### src/rtl/mlp_pkg.sv
// Shared constants, state encoding, stream codes and strobe bundle for the MLP sequencer.
package mlp_pkg;

    // Network shape
    localparam int unsigned N_IN  = 784;
    localparam int unsigned N_HID = 30;
    localparam int unsigned N_OUT = 10;
    localparam int unsigned CHUNK = 16;

    // Port and counter widths
    localparam int unsigned ST_W   = 4;
    localparam int unsigned CNT_W  = 15;
    localparam int unsigned CNT1_W = 11;
    localparam int unsigned IDX_W  = 5;
    localparam int unsigned ENT_W  = 7;
    localparam int unsigned STRM_W = 2;

    // Beat addressing: byte index advances by one word per accepted beat
    localparam int unsigned BEAT_BYTES  = 4;
    localparam int unsigned BIAS_LAST   = 40;
    localparam int unsigned CHUNK_LAST  = (CHUNK / 4 - 1) * BEAT_BYTES;
    localparam int unsigned W2_LAST     = 56;
    localparam int unsigned L1_MAC_LAST = 8;

    typedef enum logic [ST_W-1:0] {
        ST_IDLE       = 4'd0,
        ST_LOAD_BIAS  = 4'd1,
        ST_LOAD_CHUNK = 4'd2,
        ST_L1_MAC     = 4'd3,
        ST_L1_COMMIT  = 4'd4,
        ST_SIGMOID    = 4'd5,
        ST_LOAD_W2    = 4'd6,
        ST_L2_MAC     = 4'd7,
        ST_DONE       = 4'd8
    } state_e;

    typedef enum logic [STRM_W-1:0] {
        STREAM_BIAS  = 2'd0,
        STREAM_CHUNK = 2'd1,
        STREAM_W2    = 2'd2
    } stream_e;

    typedef struct packed {
        logic load_start;
        logic load_weight;
        logic layer1_start;
        logic layer2_start;
        logic sigmoid_start;
        logic read;
    } dp_strobe_t;

    // W2 bank entry: second neuron of a bank sits N_HID entries past the first;
    // the commit cycle (c21 = N_HID) holds the last valid entry.
    function automatic logic [ENT_W-1:0] l2_entry(input logic [IDX_W-1:0] c3,
                                                  input logic [IDX_W-1:0] c21);
        logic [IDX_W-1:0] par;
        logic [ENT_W-1:0] base;
        logic [ENT_W-1:0] off;
        par  = c3 & IDX_W'(1);
        base = (par != '0) ? ENT_W'(N_HID) : '0;
        off  = (c21 > IDX_W'(N_HID - 1)) ? ENT_W'(N_HID - 1) : ENT_W'(c21);
        return base + off;
    endfunction

endpackage

### src/rtl/mlp_seq_ctrl_if.sv
// Host request/status and operand stream handshake between sequencer and its environment.
interface mlp_seq_ctrl_if;
    import mlp_pkg::*;

    logic              start;
    logic              busy;
    logic              done;
    logic              mem_valid;
    logic              mem_req;
    logic [STRM_W-1:0] mem_stream;

    modport master (
        input  start,
        input  mem_valid,
        output busy,
        output done,
        output mem_req,
        output mem_stream
    );

    modport slave (
        output start,
        output mem_valid,
        input  busy,
        input  done,
        input  mem_req,
        input  mem_stream
    );

endinterface

### src/rtl/mlp_beat_cnt.sv
// Stall-aware step-4 beat counter: next value and terminal detect for the load states.
module mlp_beat_cnt
    import mlp_pkg::*;
(
    input  logic [CNT_W-1:0] cnt,
    input  logic             active,
    input  logic             valid,
    input  logic [CNT_W-1:0] last,
    output logic             step_c,
    output logic             last_c,
    output logic [CNT_W-1:0] next_c
);

    // A beat is consumed only when a load state sees a valid word
    always_comb begin
        step_c = active & valid;
        last_c = step_c & (cnt == last);
        next_c = cnt + CNT_W'(BEAT_BYTES);
    end

endmodule

### src/rtl/mlp_seq_ctrl.sv
// Phase sequencer for the 784-30-10 MLP MAC datapath.
module mlp_seq_ctrl
    import mlp_pkg::*;
(
    input  logic              clk,
    input  logic              rst,
    mlp_seq_ctrl_if.master    bus,
    output logic [ST_W-1:0]   FSM_STATE,
    output logic              load_start,
    output logic              load_weight,
    output logic              layer1_start,
    output logic              layer2_start,
    output logic              sigmoid_start,
    output logic              read,
    output logic [CNT_W-1:0]  counter,
    output logic [CNT1_W-1:0] counter1,
    output logic [IDX_W-1:0]  counter2,
    output logic [IDX_W-1:0]  counter3,
    output logic [IDX_W-1:0]  counter2_1,
    output logic [ENT_W-1:0]  counter2_2
);

    state_e              state_q, state_d;
    logic [CNT_W-1:0]    counter_q, counter_d;
    logic [CNT1_W-1:0]   counter1_q, counter1_d;
    logic [IDX_W-1:0]    counter2_q, counter2_d;
    logic [IDX_W-1:0]    counter3_q, counter3_d;
    logic [IDX_W-1:0]    counter2_1_q, counter2_1_d;
    logic [ENT_W-1:0]    counter2_2_q, counter2_2_d;

    logic                mem_req_c;
    logic [CNT_W-1:0]    beat_term_c;
    logic                beat_step_c;
    logic                beat_last_c;
    logic [CNT_W-1:0]    beat_next_c;
    dp_strobe_t          strobe_c;
    stream_e             stream_c;

    // Load states request beats; terminal index depends on the stream being fetched
    always_comb begin
        mem_req_c   = (state_q == ST_LOAD_BIAS) || (state_q == ST_LOAD_CHUNK) ||
                      (state_q == ST_LOAD_W2);
        beat_term_c = CNT_W'(W2_LAST);
        case (state_q)
            ST_LOAD_BIAS:  beat_term_c = CNT_W'(BIAS_LAST);
            ST_LOAD_CHUNK: beat_term_c = CNT_W'(CHUNK_LAST);
            default:       beat_term_c = CNT_W'(W2_LAST);
        endcase
    end

    mlp_beat_cnt u_beat_cnt (
        .cnt    (counter_q),
        .active (mem_req_c),
        .valid  (bus.mem_valid),
        .last   (beat_term_c),
        .step_c (beat_step_c),
        .last_c (beat_last_c),
        .next_c (beat_next_c)
    );

    // Next-state, counter updates and datapath strobes
    always_comb begin
        state_d      = state_q;
        counter_d    = counter_q;
        counter1_d   = counter1_q;
        counter2_d   = counter2_q;
        counter3_d   = counter3_q;
        counter2_1_d = counter2_1_q;
        counter2_2_d = '0;
        strobe_c     = '0;
        stream_c     = STREAM_BIAS;

        case (state_q)
            ST_IDLE: begin
                if (bus.start) begin
                    state_d = ST_LOAD_BIAS;
                end
            end

            ST_LOAD_BIAS: begin
                strobe_c.load_start = beat_step_c;
                if (beat_last_c) begin
                    counter_d  = '0;
                    counter1_d = '0;
                    counter2_d = '0;
                    state_d    = ST_LOAD_CHUNK;
                end else if (beat_step_c) begin
                    counter_d = beat_next_c;
                end
            end

            ST_LOAD_CHUNK: begin
                stream_c            = STREAM_CHUNK;
                strobe_c.read       = 1'b1;
                strobe_c.load_start = beat_step_c;
                if (beat_last_c) begin
                    counter_d = '0;
                    state_d   = ST_L1_MAC;
                end else if (beat_step_c) begin
                    counter_d = beat_next_c;
                end
            end

            ST_L1_MAC: begin
                strobe_c.read         = 1'b1;
                strobe_c.layer1_start = 1'b1;
                if (counter_q == CNT_W'(L1_MAC_LAST)) begin
                    counter_d  = '0;
                    counter1_d = counter1_q + CNT1_W'(CHUNK);
                    state_d    = (counter1_d == CNT1_W'(N_IN)) ? ST_L1_COMMIT : ST_LOAD_CHUNK;
                end else begin
                    counter_d = CNT_W'(L1_MAC_LAST);
                end
            end

            ST_L1_COMMIT: begin
                strobe_c.read         = 1'b1;
                strobe_c.layer1_start = 1'b1;
                counter1_d            = '0;
                if (counter2_q == IDX_W'(N_HID - 1)) begin
                    counter2_d = '0;
                    state_d    = ST_SIGMOID;
                end else begin
                    counter2_d = counter2_q + IDX_W'(1);
                    state_d    = ST_LOAD_CHUNK;
                end
            end

            ST_SIGMOID: begin
                strobe_c.read          = 1'b1;
                strobe_c.sigmoid_start = 1'b1;
                if (counter2_q == IDX_W'(N_HID)) begin
                    counter2_d = '0;
                    counter3_d = '0;
                    state_d    = ST_LOAD_W2;
                end else begin
                    counter2_d = counter2_q + IDX_W'(1);
                end
            end

            ST_LOAD_W2: begin
                stream_c             = STREAM_W2;
                strobe_c.read        = 1'b1;
                strobe_c.load_weight = beat_step_c;
                if (beat_last_c) begin
                    counter_d    = '0;
                    counter2_1_d = '0;
                    state_d      = ST_L2_MAC;
                end else if (beat_step_c) begin
                    counter_d = beat_next_c;
                end
            end

            ST_L2_MAC: begin
                strobe_c.layer2_start = 1'b1;
                if (counter2_1_q == IDX_W'(N_HID)) begin
                    counter2_1_d = '0;
                    counter3_d   = counter3_q + IDX_W'(1);
                    if (counter3_d == IDX_W'(N_OUT)) begin
                        state_d = ST_DONE;
                    end else if (!counter3_d[0]) begin
                        state_d = ST_LOAD_W2;
                    end
                end else begin
                    counter2_1_d = counter2_1_q + IDX_W'(1);
                end
            end

            ST_DONE: begin
                state_d = ST_IDLE;
            end

            default: begin
                state_d = ST_IDLE;
            end
        endcase

        if (state_d == ST_L2_MAC) begin
            counter2_2_d = l2_entry(counter3_d, counter2_1_d);
        end
    end

    // State and counter registers with synchronous reset
    always_ff @(posedge clk) begin
        if (rst) begin
            state_q      <= ST_IDLE;
            counter_q    <= '0;
            counter1_q   <= '0;
            counter2_q   <= '0;
            counter3_q   <= '0;
            counter2_1_q <= '0;
            counter2_2_q <= '0;
        end else begin
            state_q      <= state_d;
            counter_q    <= counter_d;
            counter1_q   <= counter1_d;
            counter2_q   <= counter2_d;
            counter3_q   <= counter3_d;
            counter2_1_q <= counter2_1_d;
            counter2_2_q <= counter2_2_d;
        end
    end

    assign FSM_STATE      = state_q;
    assign bus.mem_req    = mem_req_c;
    assign bus.mem_stream = stream_c;
    assign bus.busy       = (state_q != ST_IDLE) && (state_q != ST_DONE);
    assign bus.done       = (state_q == ST_DONE);
    assign load_start     = strobe_c.load_start;
    assign load_weight    = strobe_c.load_weight;
    assign layer1_start   = strobe_c.layer1_start;
    assign layer2_start   = strobe_c.layer2_start;
    assign sigmoid_start  = strobe_c.sigmoid_start;
    assign read           = strobe_c.read;
    assign counter        = counter_q;
    assign counter1       = counter1_q;
    assign counter2       = counter2_q;
    assign counter3       = counter3_q;
    assign counter2_1     = counter2_1_q;
    assign counter2_2     = counter2_2_q;

endmodule

### src/flat_wrapper.sv
// flat-port wrapper written by rule: the top's interface ports become plain ports
module mlp_seq_ctrl_flat import mlp_pkg::*;
  (clk, rst, FSM_STATE, load_start, load_weight, layer1_start, layer2_start, sigmoid_start, read, counter, counter1, counter2, counter3, counter2_1, counter2_2, bus_start, bus_mem_valid, bus_busy, bus_done, bus_mem_req, bus_mem_stream);
  mlp_seq_ctrl_if bus_i ();
  input  logic clk;
  input  logic rst;
  output logic [ST_W-1:0] FSM_STATE;
  output logic load_start;
  output logic load_weight;
  output logic layer1_start;
  output logic layer2_start;
  output logic sigmoid_start;
  output logic read;
  output logic [CNT_W-1:0] counter;
  output logic [CNT1_W-1:0] counter1;
  output logic [IDX_W-1:0] counter2;
  output logic [IDX_W-1:0] counter3;
  output logic [IDX_W-1:0] counter2_1;
  output logic [ENT_W-1:0] counter2_2;
  input wire logic [$bits(bus_i.start)-1:0] bus_start;
  input wire logic [$bits(bus_i.mem_valid)-1:0] bus_mem_valid;
  output wire logic [$bits(bus_i.busy)-1:0] bus_busy;
  output wire logic [$bits(bus_i.done)-1:0] bus_done;
  output wire logic [$bits(bus_i.mem_req)-1:0] bus_mem_req;
  output wire logic [$bits(bus_i.mem_stream)-1:0] bus_mem_stream;
  assign bus_i.start = bus_start;
  assign bus_i.mem_valid = bus_mem_valid;
  assign bus_busy = bus_i.busy;
  assign bus_done = bus_i.done;
  assign bus_mem_req = bus_i.mem_req;
  assign bus_mem_stream = bus_i.mem_stream;
  mlp_seq_ctrl u_core (.clk(clk), .rst(rst), .bus(bus_i), .FSM_STATE(FSM_STATE), .load_start(load_start), .load_weight(load_weight), .layer1_start(layer1_start), .layer2_start(layer2_start), .sigmoid_start(sigmoid_start), .read(read), .counter(counter), .counter1(counter1), .counter2(counter2), .counter3(counter3), .counter2_1(counter2_1), .counter2_2(counter2_2));
endmodule
### config.mk
export PLATFORM = ihp-sg13g2
export DESIGN_NAME = mlp_seq_ctrl_flat
export DESIGN_NICKNAME = d
export VERILOG_FILES = /design/src/rtl/mlp_pkg.sv /design/src/rtl/mlp_seq_ctrl_if.sv /design/src/rtl/mlp_beat_cnt.sv /design/src/rtl/mlp_seq_ctrl.sv /design/src/flat_wrapper.sv
export SDC_FILE = /design/constraint.sdc
export NUM_CORES = 1
export LEC_CHECK = 0
export ABC_AREA = 1
export BUFFER_PORTS_ARGS = -buffer_cell sg13g2_buf_1
export CORE_ASPECT_RATIO = 1.2
export CORE_MARGIN = 25
export CORE_UTILIZATION = 60
export CTS_CLUSTER_DIAMETER = 200
export DETAILED_ROUTE_END_ITERATION = 7
export GPL_ROUTABILITY_DRIVEN = 0
export PLACE_DENSITY = 0.87
export SETUP_SLACK_MARGIN = 0.1
export SLEW_MARGIN = 40
export SYNTH_ARGS = -nofsm -noshare
export SYNTH_HDL_FRONTEND = slang
export SYNTH_HIERARCHICAL = 1
export SYNTH_SLANG_ARGS = --single-unit
### constraint.sdc
create_clock -name clk -period 4.4 [get_ports clk]
set_input_delay 1.32 -clock clk [delete_from_list [all_inputs] [get_ports clk]]
set_output_delay 1.32 -clock clk [all_outputs]
set_load 0.01 [all_outputs]
Yosys cells after proc, flatten, opt, wreduce, memory -nomap -nowiden --
Index checks and enable logic that the tools add are counted.
Word-level totals: flip-flop bits (word level) 52, latch bits 0, bits in writable memories 0, memory bits (read-only) 0, input port bits 4, output and inout bits 63, logic and storage cells 97, memories 0
Cells by class: $add $sub $neg 6, multipliers 0, divide/modulo/power cells 0, order comparisons 1, equality and inequality tests 22, shifts and indexed selects 0, muxes and demuxes 39, bitwise logic cells 3, reduce and logical (&&, ||, !) cells 18
Operators by type and width (count):
- 5-bit two-way mux | 9
- 4-bit two-way mux | 10
- 11-bit one-hot mux with 3 select lines | 1
- 4-bit one-hot mux with 8 select lines | 1
- 15-bit two-way mux | 2
- 15-bit one-hot mux with 2 select lines | 1
- 11-bit two-way mux | 2
- 4-bit by 3-bit equality test with 1-bit output, second input constant | 5
- 5-bit one-hot mux with 2 select lines | 2
- 15-bit by 3-bit adder with 15-bit output, second input constant | 1
- 5-bit by 1-bit adder with 5-bit output, second input constant | 3
- 15-bit equality test | 1
- 15-bit by 4-bit equality test with 1-bit output, second input constant | 1
- 5-bit equality test, second input constant | 3
- 5-bit one-hot mux with 3 select lines | 1
- 6-bit one-hot mux with 2 select lines | 1
- 11-bit by 5-bit adder with 11-bit output, second input constant | 1
- 11-bit by 10-bit equality test with 1-bit output, second input constant | 1
- 4-bit by 2-bit equality test with 1-bit output, second input constant | 2
- 2-bit by 1-bit != test with 1-bit output, second input constant | 4
- 7-bit adder | 1
- 1-bit two-way mux | 6
- 3-bit two-way mux | 2
- 3-bit AND reduction | 2
- other kinds (19) | 26

Depth between registers and ports, before layout --
Gate-level depths: netlist (run 1).
depth after elaboration 10, gate-level depth with buffers 23, mapped depth without buffers 23

Cells and area by module --
Netlist (run 1), hierarchy kept.
By module, submodules not included:
- mlp_seq_ctrl | instances 1, cells each 321, area each 4644.3 um^2, sequential area each 2302.5 um^2
- mlp_beat_cnt | instances 1, cells each 76, area each 674.7 um^2, sequential area each 0.0 um^2

Worst setup path before layout (run 1) --
OpenSTA, ideal clock, no wires.
path type input -> output, start point input port bus_mem_valid, end point output port load_weight, arrival time 1.608 ns, data required time 3.080 ns, path slack 1.472 ns, stages on the path 4, buffers on the path 0, cell sequence nand2_1 > inv_1 > inv_1 > nor3_1
Between the ends: cells in the longest elaborated chain, start to end 2
Ends and longest elaborated chain:
- from (decl) | line flat_wrapper.sv:21 | input wire logic [$bits(bus_i.mem_valid)-1:0] bus_mem_valid;
- 1-bit AND | line mlp_beat_cnt.sv:16 | step_c = active & valid;
- via u_core.beat_step_c | line mlp_seq_ctrl.sv:33 | logic beat_step_c;
- 1-bit two-way mux | line mlp_seq_ctrl.sv:73 | case (state_q)
- to (decl) | line flat_wrapper.sv:9 | output logic load_weight;
The timed path passes the listed nets, and every way through them passes these cells.

Worst setup path in the final report (run 1) --
Same ends and word-level chain as after synthesis.

==> metrics.md, run 1 <==
| Metric | Value |
|---|---|
| PortBufs | 61 |
| TritonCTS clock tree | done |
| Max_cap viols | 0 |
| Chip height | 153 microns |
| WL Metal3 | 4480 microns |
| Reg clk slew, reported paths | 0.04 ns |
| Synth warn | 5 |
| CP Capture Type | output port |
| Crit path arrival time | 1.77 ns |
| Post-route setup slack | roughly 1.3 ns |
| Cell family with the largest share of critical-path delay | buffers and inverters |
| CP Class | input pin to output port |
| Register area share after synthesis | 43.3% |
| Initial Util | 63.4% |
| Hold Path Class | flip-flop to flip-flop |
| Slowest stage delay, CP | 0.11 ns |
| Synthesized area | 5320 sq um |
| Clock sink count | 47 |
| Status | finished clean |
| Max H-tree Level | 3 |
| Maximum clock path buffer count | 2 |
| Leading area contributor after synthesis | dfrbpq_1 |
| Layout area overhead | 18.2% |
| Final cycle utilization of the critical path | 70.2% |
| Antenna-violating nets left | 0 |
| Critical path buffers and inverters | 4 |
| Vias post-DR | 2,841 |
| DP Worst Slack | 1.31 ns |
| Unrepaired setup endpoints after global routing | no |
| Startpoint types | input pin |
| Root Buffer | buf_4 |
| DR WL/cell | 20.2 microns |
| Metal2 WL | 5710 microns |
| Initial antenna violation count | 0 |
| Top cell type's share of synthesized area | 43.3% |
| Core box area | ~8400 sq um |
| Peak VDD IR | 1.34 mV |
| GRT Resource Usage Total | 7.26% |
| # IOs | between 60 and 70 |
| Hold Vio Cnt, Final | 0 |
| Vias in the first global route | between 2,000 and 3,000 |
| CP max FO | 2 |
| Ratio of cells with drive above 1 in the final layout | roughly 5% |
| Drt pass-1 iters | 5 |
| Fillers | just under 400 |
| Total wire length | 10,700 microns |
| WL Metal4 | around 420 microns |
| Mapped Avg Cell Area | 13.4 sq um |
| Post-CTS setup buffers | 0 |
| # hold bufs at CTS | 0 |
| Tmin final | 3.09 ns |
| Slew @ Worst Pin | 0.333 ns |
| Pwr Density | about 130 nW/um^2 |
| LEAKAGE | 0.155 uW |
| Post-cts resize count | 0 |
| Most common cell in the synthesized netlist | nand2_1 |
| Num CTS Buffers | 9 |
| Yosys reg bits | 47 |
| Worst skew pair latency | 0.23 ns |
| Top area cells in the synthesized netlist | dfrbpq_1 43%, nand2_1 7.8%, nor2_1 7.0% |
| Layout Skew | approximately 0.008 ns |
| Syn Inst Count | 397 |
| Residual DRC count | 0 |
| Die area | 20,800 sq um |
| Max-fanout violation count | 0 |
| Cell Rows | 26 |
| Slew margin rel. | between 80% and 90% |
| Die span in x | 136 microns |
| Post-synth top flop | dfrbpq_1 |
| Final nets | 533 |
| Initial drt markers | roughly 260 |
| Reg-to-reg setup timing slack | 1.95 ns |
| First-pass GRT wire length | between 15,000 and 20,000 microns |
| Post-synth top cells | 57 x nand2_1, 51 x inv_1, 51 x nor2_1 |
| Antenna diodes | 0 |
| Setup TNS | 0 ns |
| Distinct cells, synth | 32 |
| Grt ovf | 0 |
| Largest net degree at the start of global routing | 9 |
| Critical path's slowest cell | buf_1 |
| FMAX | 0.324 GHz |
| Post-detail-place hpwl | 8720 microns |
| Endpoints failing setup | 0 |
| Worst Path Required | 3.08 ns |
| Worst path cell trace | buf_1 > nand2_1 > inv_1 > inv_1 > nor3_1 > buf_1 |
| Vias/cell | between 5 and 6 |
| Final Max Tran Viols | 0 |
| Tap cells | 0 |
power breakdown:
group	total (uW)	switching (uW)	internal, uW
clock network	167	91.5	75.9
logic	40.7	28.5	12.2
registers	585	3.32	582
stage by stage:
stage                     hold slack, ns  power (uW)  cells  utilization [%]  cell area [sq um]
final                              0.308         794    528             74.9               6290
after detailed placement           0.297         632    518             73.3               6150
after global routing               0.332         822    528             74.9               6290
after floorplan                    0.300         625    466                -               5820
after CTS                          0.311         798    528             74.9               6290
after global placement             0.290         631    518             73.3               6150
sequential cells by signal, indices dropped and copies added (netlist names):
| register | flops |
|---|---|
| u_core/counter2 | 5 |
| u_core/counter2_2 | 6 |
| u_core/FSM_STATE | 4 |
| u_core/counter1 | 7 |
| u_core/counter | 15 |
| u_core/counter2_1 | 5 |
| u_core/counter3 | 5 |
cells by family (layout without fill, tap and decap cells):
family | count (synthesis) | after routing | synth area share [%]
flip-flops | 47 | 47 | 43.3
XOR/XNOR | 16 | 16 | 4.37
AO/OA/AOI/OAI | 62 | 62 | 11.6
AND/OR/NAND/NOR | 199 | 199 | 31.7
other | 2 | 71 | 0.273
buffers and inverters | 71 | 133 | 8.84
worst paths after layout:
check	start	to	cells after the start
max	bus_mem_valid	load_weight	6
min reg2reg	u_core/counter2[3]$_SDFFE_PP0P_	u_core/counter2[3]$_SDFFE_PP0P_	2
min	u_core/counter2[3]$_SDFFE_PP0P_	u_core/counter2[3]$_SDFFE_PP0P_	2
max reg2reg	u_core/FSM_STATE[3]$_SDFF_PP0_	u_core/counter2_2[2]$_SDFF_PP0_	21
layout by cell type, fill, tap and decap left out, drive strengths merged:
| master | count |
|---|---|
| xnor2 | 12 |
| nand3 | 17 |
| buf | 78 |
| a22oi | 24 |
| nand4 | 7 |
| o21ai | 11 |
| dfrbpq | 47 |
| nor4 | 8 |
| a21oi | 26 |
| tiehi | 48 |
| xor2 | 4 |
| nand2 | 59 |
| nor2 | 58 |
| nand2b | 13 |
| nor3 | 16 |
| nor2b | 16 |
| tielo | 23 |
| or2 | 1 |
| and2 | 4 |
| a221oi | 1 |
| inv | 55 |
tightest hold or removal path: cells and delay by family, from the launching register on:
family	cells	cell delay (ns)
flops	1	0.19
buf+inv	1	0.04
compound gates	1	0.05
final cells by class:
cell class,instances,area (sq um),area share [%]
Clock buffer,9,131,2.08
Clock inverter,1,5.44,0.0865
Inverter,54,303,4.82
Multi-Input combinational cell,277,2530,40.3
Sequential cell,47,2300,36.6
Tie cell,71,515,8.19
Timing Repair Buffer,69,501,7.96
routing by layer:
metal | vias to the layer above | GRT usage, % | part of all wire [%]
Metal5 | - | 0 | 0.45
Metal4 | 4 | 0.108 | 3.9
Metal3 | 80 | 11.3 | 42
Metal2 | 1241 | 18.3 | 54
Metal1 | 1516 | - | -
No activity file was read; power rests on OpenSTA's default activity.
==> run 2: changes to the inputs <==
Settings changed: CORE_UTILIZATION 60 to 51, PLACE_DENSITY 0.87 to 0.79.
Clock period 4.4 ns to 2.6 ns, I/O delays scaled along.
==> run 2 against run 1 <==
Compared with the run above:
- clock power increased by 69%
- total power grew 69%
- count of clock-buffer cells in the layout is the same
- final area is 0.12% higher
- utilization down 13 points
- register-to-register slack worse by 1.6 ns
- die area grew 11%
- sequential share of layout area is essentially flat
- routed wire length rose by 2.9%
- hold slack got worse by 0.0022 ns
- critical endpoint unchanged
==> metrics.md, run 2 (synthesized netlist as in run 1, its figures left out) <==
| Metric | Value |
|---|---|
| Most frequent cells in the layout | 70 x buf_1, 57 x nand2_1, 52 x inv_1 (was 69 x buf_1, 57 x nand2_1, 52 x inv_1) |
| Post-CTS setup buffers | 0 (unchanged) |
| Die span in x | 143 microns (was 136 microns) |
| Antenna-violating nets left | 0 (unchanged) |
| Tap cells | 0 (unchanged) |
| Die area | 23,200 sq um (was 20,800 sq um) |
| Post-cts resize count | 0 (unchanged) |
| WL Metal3 | 4550 microns (was 4480 microns) |
| First-pass GRT wire length | 17,400 microns (was 17,500 microns) |
| DR WL/cell | 20.7 microns (was 20.2 microns) |
| Layout Skew | 0.00576 ns (was 0.00823 ns) |
| Max-fanout violation count | 0 (unchanged) |
| Vias in the first global route | 2,714 (was 2,894) |
| Layout area overhead | 18.4% (was 18.2%) |
| Largest register FFs | 15 (unchanged) |
| Hold Crit Start | u_core/counter2[3]$_SDFFE_PP0P_ (unchanged) |
| Total wire length | 11,000 microns (was 10,700 microns) |
| Startpoint types | flip-flop (was input pin) |
| Overall power | 1340 uW (was 794 uW) |
| Critical R2R Launch | u_core/FSM_STATE[2]$_SDFF_PP0_ (was u_core/FSM_STATE[3]$_SDFF_PP0_) |
| Crit path arrival time | 1.46 ns (was 1.77 ns) |
| Unrepaired setup endpoints after global routing | no (unchanged) |
| Antenna diodes | 0 (unchanged) |
| LEAKAGE | 0.254 uW (was 0.155 uW) |
| Setup TNS | 0 ns (unchanged) |
| Largest net degree at the start of global routing | 9 (unchanged) |
| Tmin final | 2.24 ns |
| Root Buffer | buf_4 (unchanged) |
| # hold bufs at CTS | 0 (unchanged) |
| Final nets | 534 (was 533) |
| Worst skew pair latency | 0.24 ns (was 0.23 ns) |
| Hold EP | u_core/counter2[3]$_SDFFE_PP0P_ (unchanged) |
| Most common cell after layout, fill and taps aside | buf_1 (unchanged) |
| Metal2 WL | 6150 microns (was 5710 microns) |
| Initial Util | 52.4% (was 63.4%) |
| Cells after DPL | 519 (was 518) |
| Hold Vio Cnt, Final | 0 (unchanged) |
| Slew @ Worst Pin | 0.289 ns (was 0.333 ns) |
| Core box area | 10,200 sq um (was 8400 sq um) |
| Chip height | 162 microns (was 153 microns) |
| Final Max Tran Viols | 0 (unchanged) |
| Num CTS Buffers | 9 (unchanged) |
| Initial antenna violation count | 0 (unchanged) |
| CP Class | flip-flop to output port (was input pin to output port) |
| Max_cap viols | 0 (unchanged) |
| # IOs | 67 (unchanged) |
| Post-detail-place hpwl | 9030 microns (was 8720 microns) |
| CP max FO | 7 (was 2) |
| Fillers | 587 (was 393) |
| Reg clk slew, reported paths | 0.04 ns (about the same) |
| Max H-tree Level | 3 (unchanged) |
| FMAX | 0.447 GHz |
| Slew margin rel. | 88.5% (was 86.7%) |
| Grt ovf | 0 (unchanged) |
| Worst R2R End | u_core/counter[7]$_SDFFE_PP0P_ (was u_core/counter2_2[2]$_SDFF_PP0_) |
| Hold Crit Depth | 2 (unchanged) |
| GRT Resource Usage Total | 6.71% (was 7.26%) |
| Cell Rows | 29 (was 26) |
| Worst Path Required | 1.82 ns (was 3.08 ns) |
| CP Capture Type | output port (unchanged) |
| Final cycle utilization of the critical path | ~86% |
| FF-to-FF path depth | 15 (was 21) |
| PortBufs | 61 (unchanged) |
| Vias/cell | 5.32 (was 5.38) |
| Pwr Density | 213 nW/um^2 (was 126 nW/um^2) |
| Vias post-DR | 2,813 (was 2,841) |
| Initial drt markers | 196 (was 257) |
| WL Metal4 | 280 microns (was 421 microns) |
| TritonCTS clock tree | done (unchanged) |
| Clock sink count | 47 (unchanged) |
| Peak VDD IR | 2.08 mV (was 1.34 mV) |
| Residual DRC count | 0 (unchanged) |
| Fin cells | 529 (was 528) |
| Final Util | 62.0% (was 74.9%) |
| Drt pass-1 iters | 4 (was 5) |
| Status | finished clean (unchanged) |
| Reg-to-reg setup timing slack | 0.39 ns (was 1.95 ns) |
| Ratio of cells with drive above 1 in the final layout | 5.10% (was 5.11%) |
| Hold Path Class | flip-flop to flip-flop (unchanged) |
| Endpoints failing setup | 0 (unchanged) |
| Crit path launch | u_core/FSM_STATE[2]$_SDFF_PP0_ (was bus_mem_valid) |
| Maximum clock path buffer count | 2 (unchanged) |
-- run 2: changes by cell type in the layout (fill, tap and decap cells not counted) --
cell	before	now
buf_1	69	70
-- run 2: layer usage --
| layer | vias to the layer above | share of wire, % | GRT usage (%) |
|---|---|---|---|
| Metal1 | 1524 | - | - |
| Metal2 | 1228 | 56 | 18.0 |
| Metal3 | 61 | 41 | 9.76 |
| Metal4 | 0 | 2.6 | 0 |
| Metal5 | - | 0 | 0 |
-- run 2: power breakdown --
| group | internal (uW) | switching (uW) | total [uW] |
|---|---|---|---|
| clock network | 128 | 154 | 283 |
| registers | 985 | 6.43 | 992 |
| logic | 20.7 | 47.1 | 67.8 |
-- run 2: how the worst max path moves through the flow --
| stage | cells after the start | slack (ns) | end |
|---|---|---|---|
| 2_1_floorplan | 13 | 0.48 | u_core/counter2_2[4]$_SDFF_PP0_ |
| 3_3_place_gp | 14 | 0.39 | u_core/counter2_2[4]$_SDFF_PP0_ |
| 3_5_place_dp | 11 | 0.31 | u_core/counter[13]$_SDFFE_PP0P_ |
| 4_1_cts | 10 | 0.31 | load_weight |
| 5_1_grt | 17 | 0.11 | u_core/counter2[4]$_SDFFE_PP0P_ |
| 6_report | 10 | 0.36 | load_weight |
-- run 2: critical path, stage by stage (launching register included) --
cell	delay, ns
dfrbpq_1	0.22
nor2_2	0.11
nand2_1	0.11
nor2_2	0.18
nor2b_2	0.09
nand2b_2	0.06
nand2_1	0.07
inv_1	0.06
inv_1	0.06
nor3_1	0.15
buf_1	0.13
-- run 2: area by class of cell --
cell class              instances  area, sq um  share of cell area [%]
inverters                      54          303                    4.81
repair buffers                 70          508                    8.07
tie cells                      71          515                    8.18
multi-input cells             277         2530                    40.2
flip-flops and latches         47         2300                    36.6
clock buffers                   9          131                    2.07
clock inverters                 1         5.44                  0.0864
-- run 2: metrics by stage --
step	hold slack [ns]	setup WS [ns]	cell area, sq um
3_3_place_gp	0.290	0.386	6160
6_report	0.306	0.363	6300
5_1_grt	0.318	0.111	6300
2_1_floorplan	0.300	0.478	5820
3_5_place_dp	0.295	0.310	6160
4_1_cts	0.307	0.309	6300
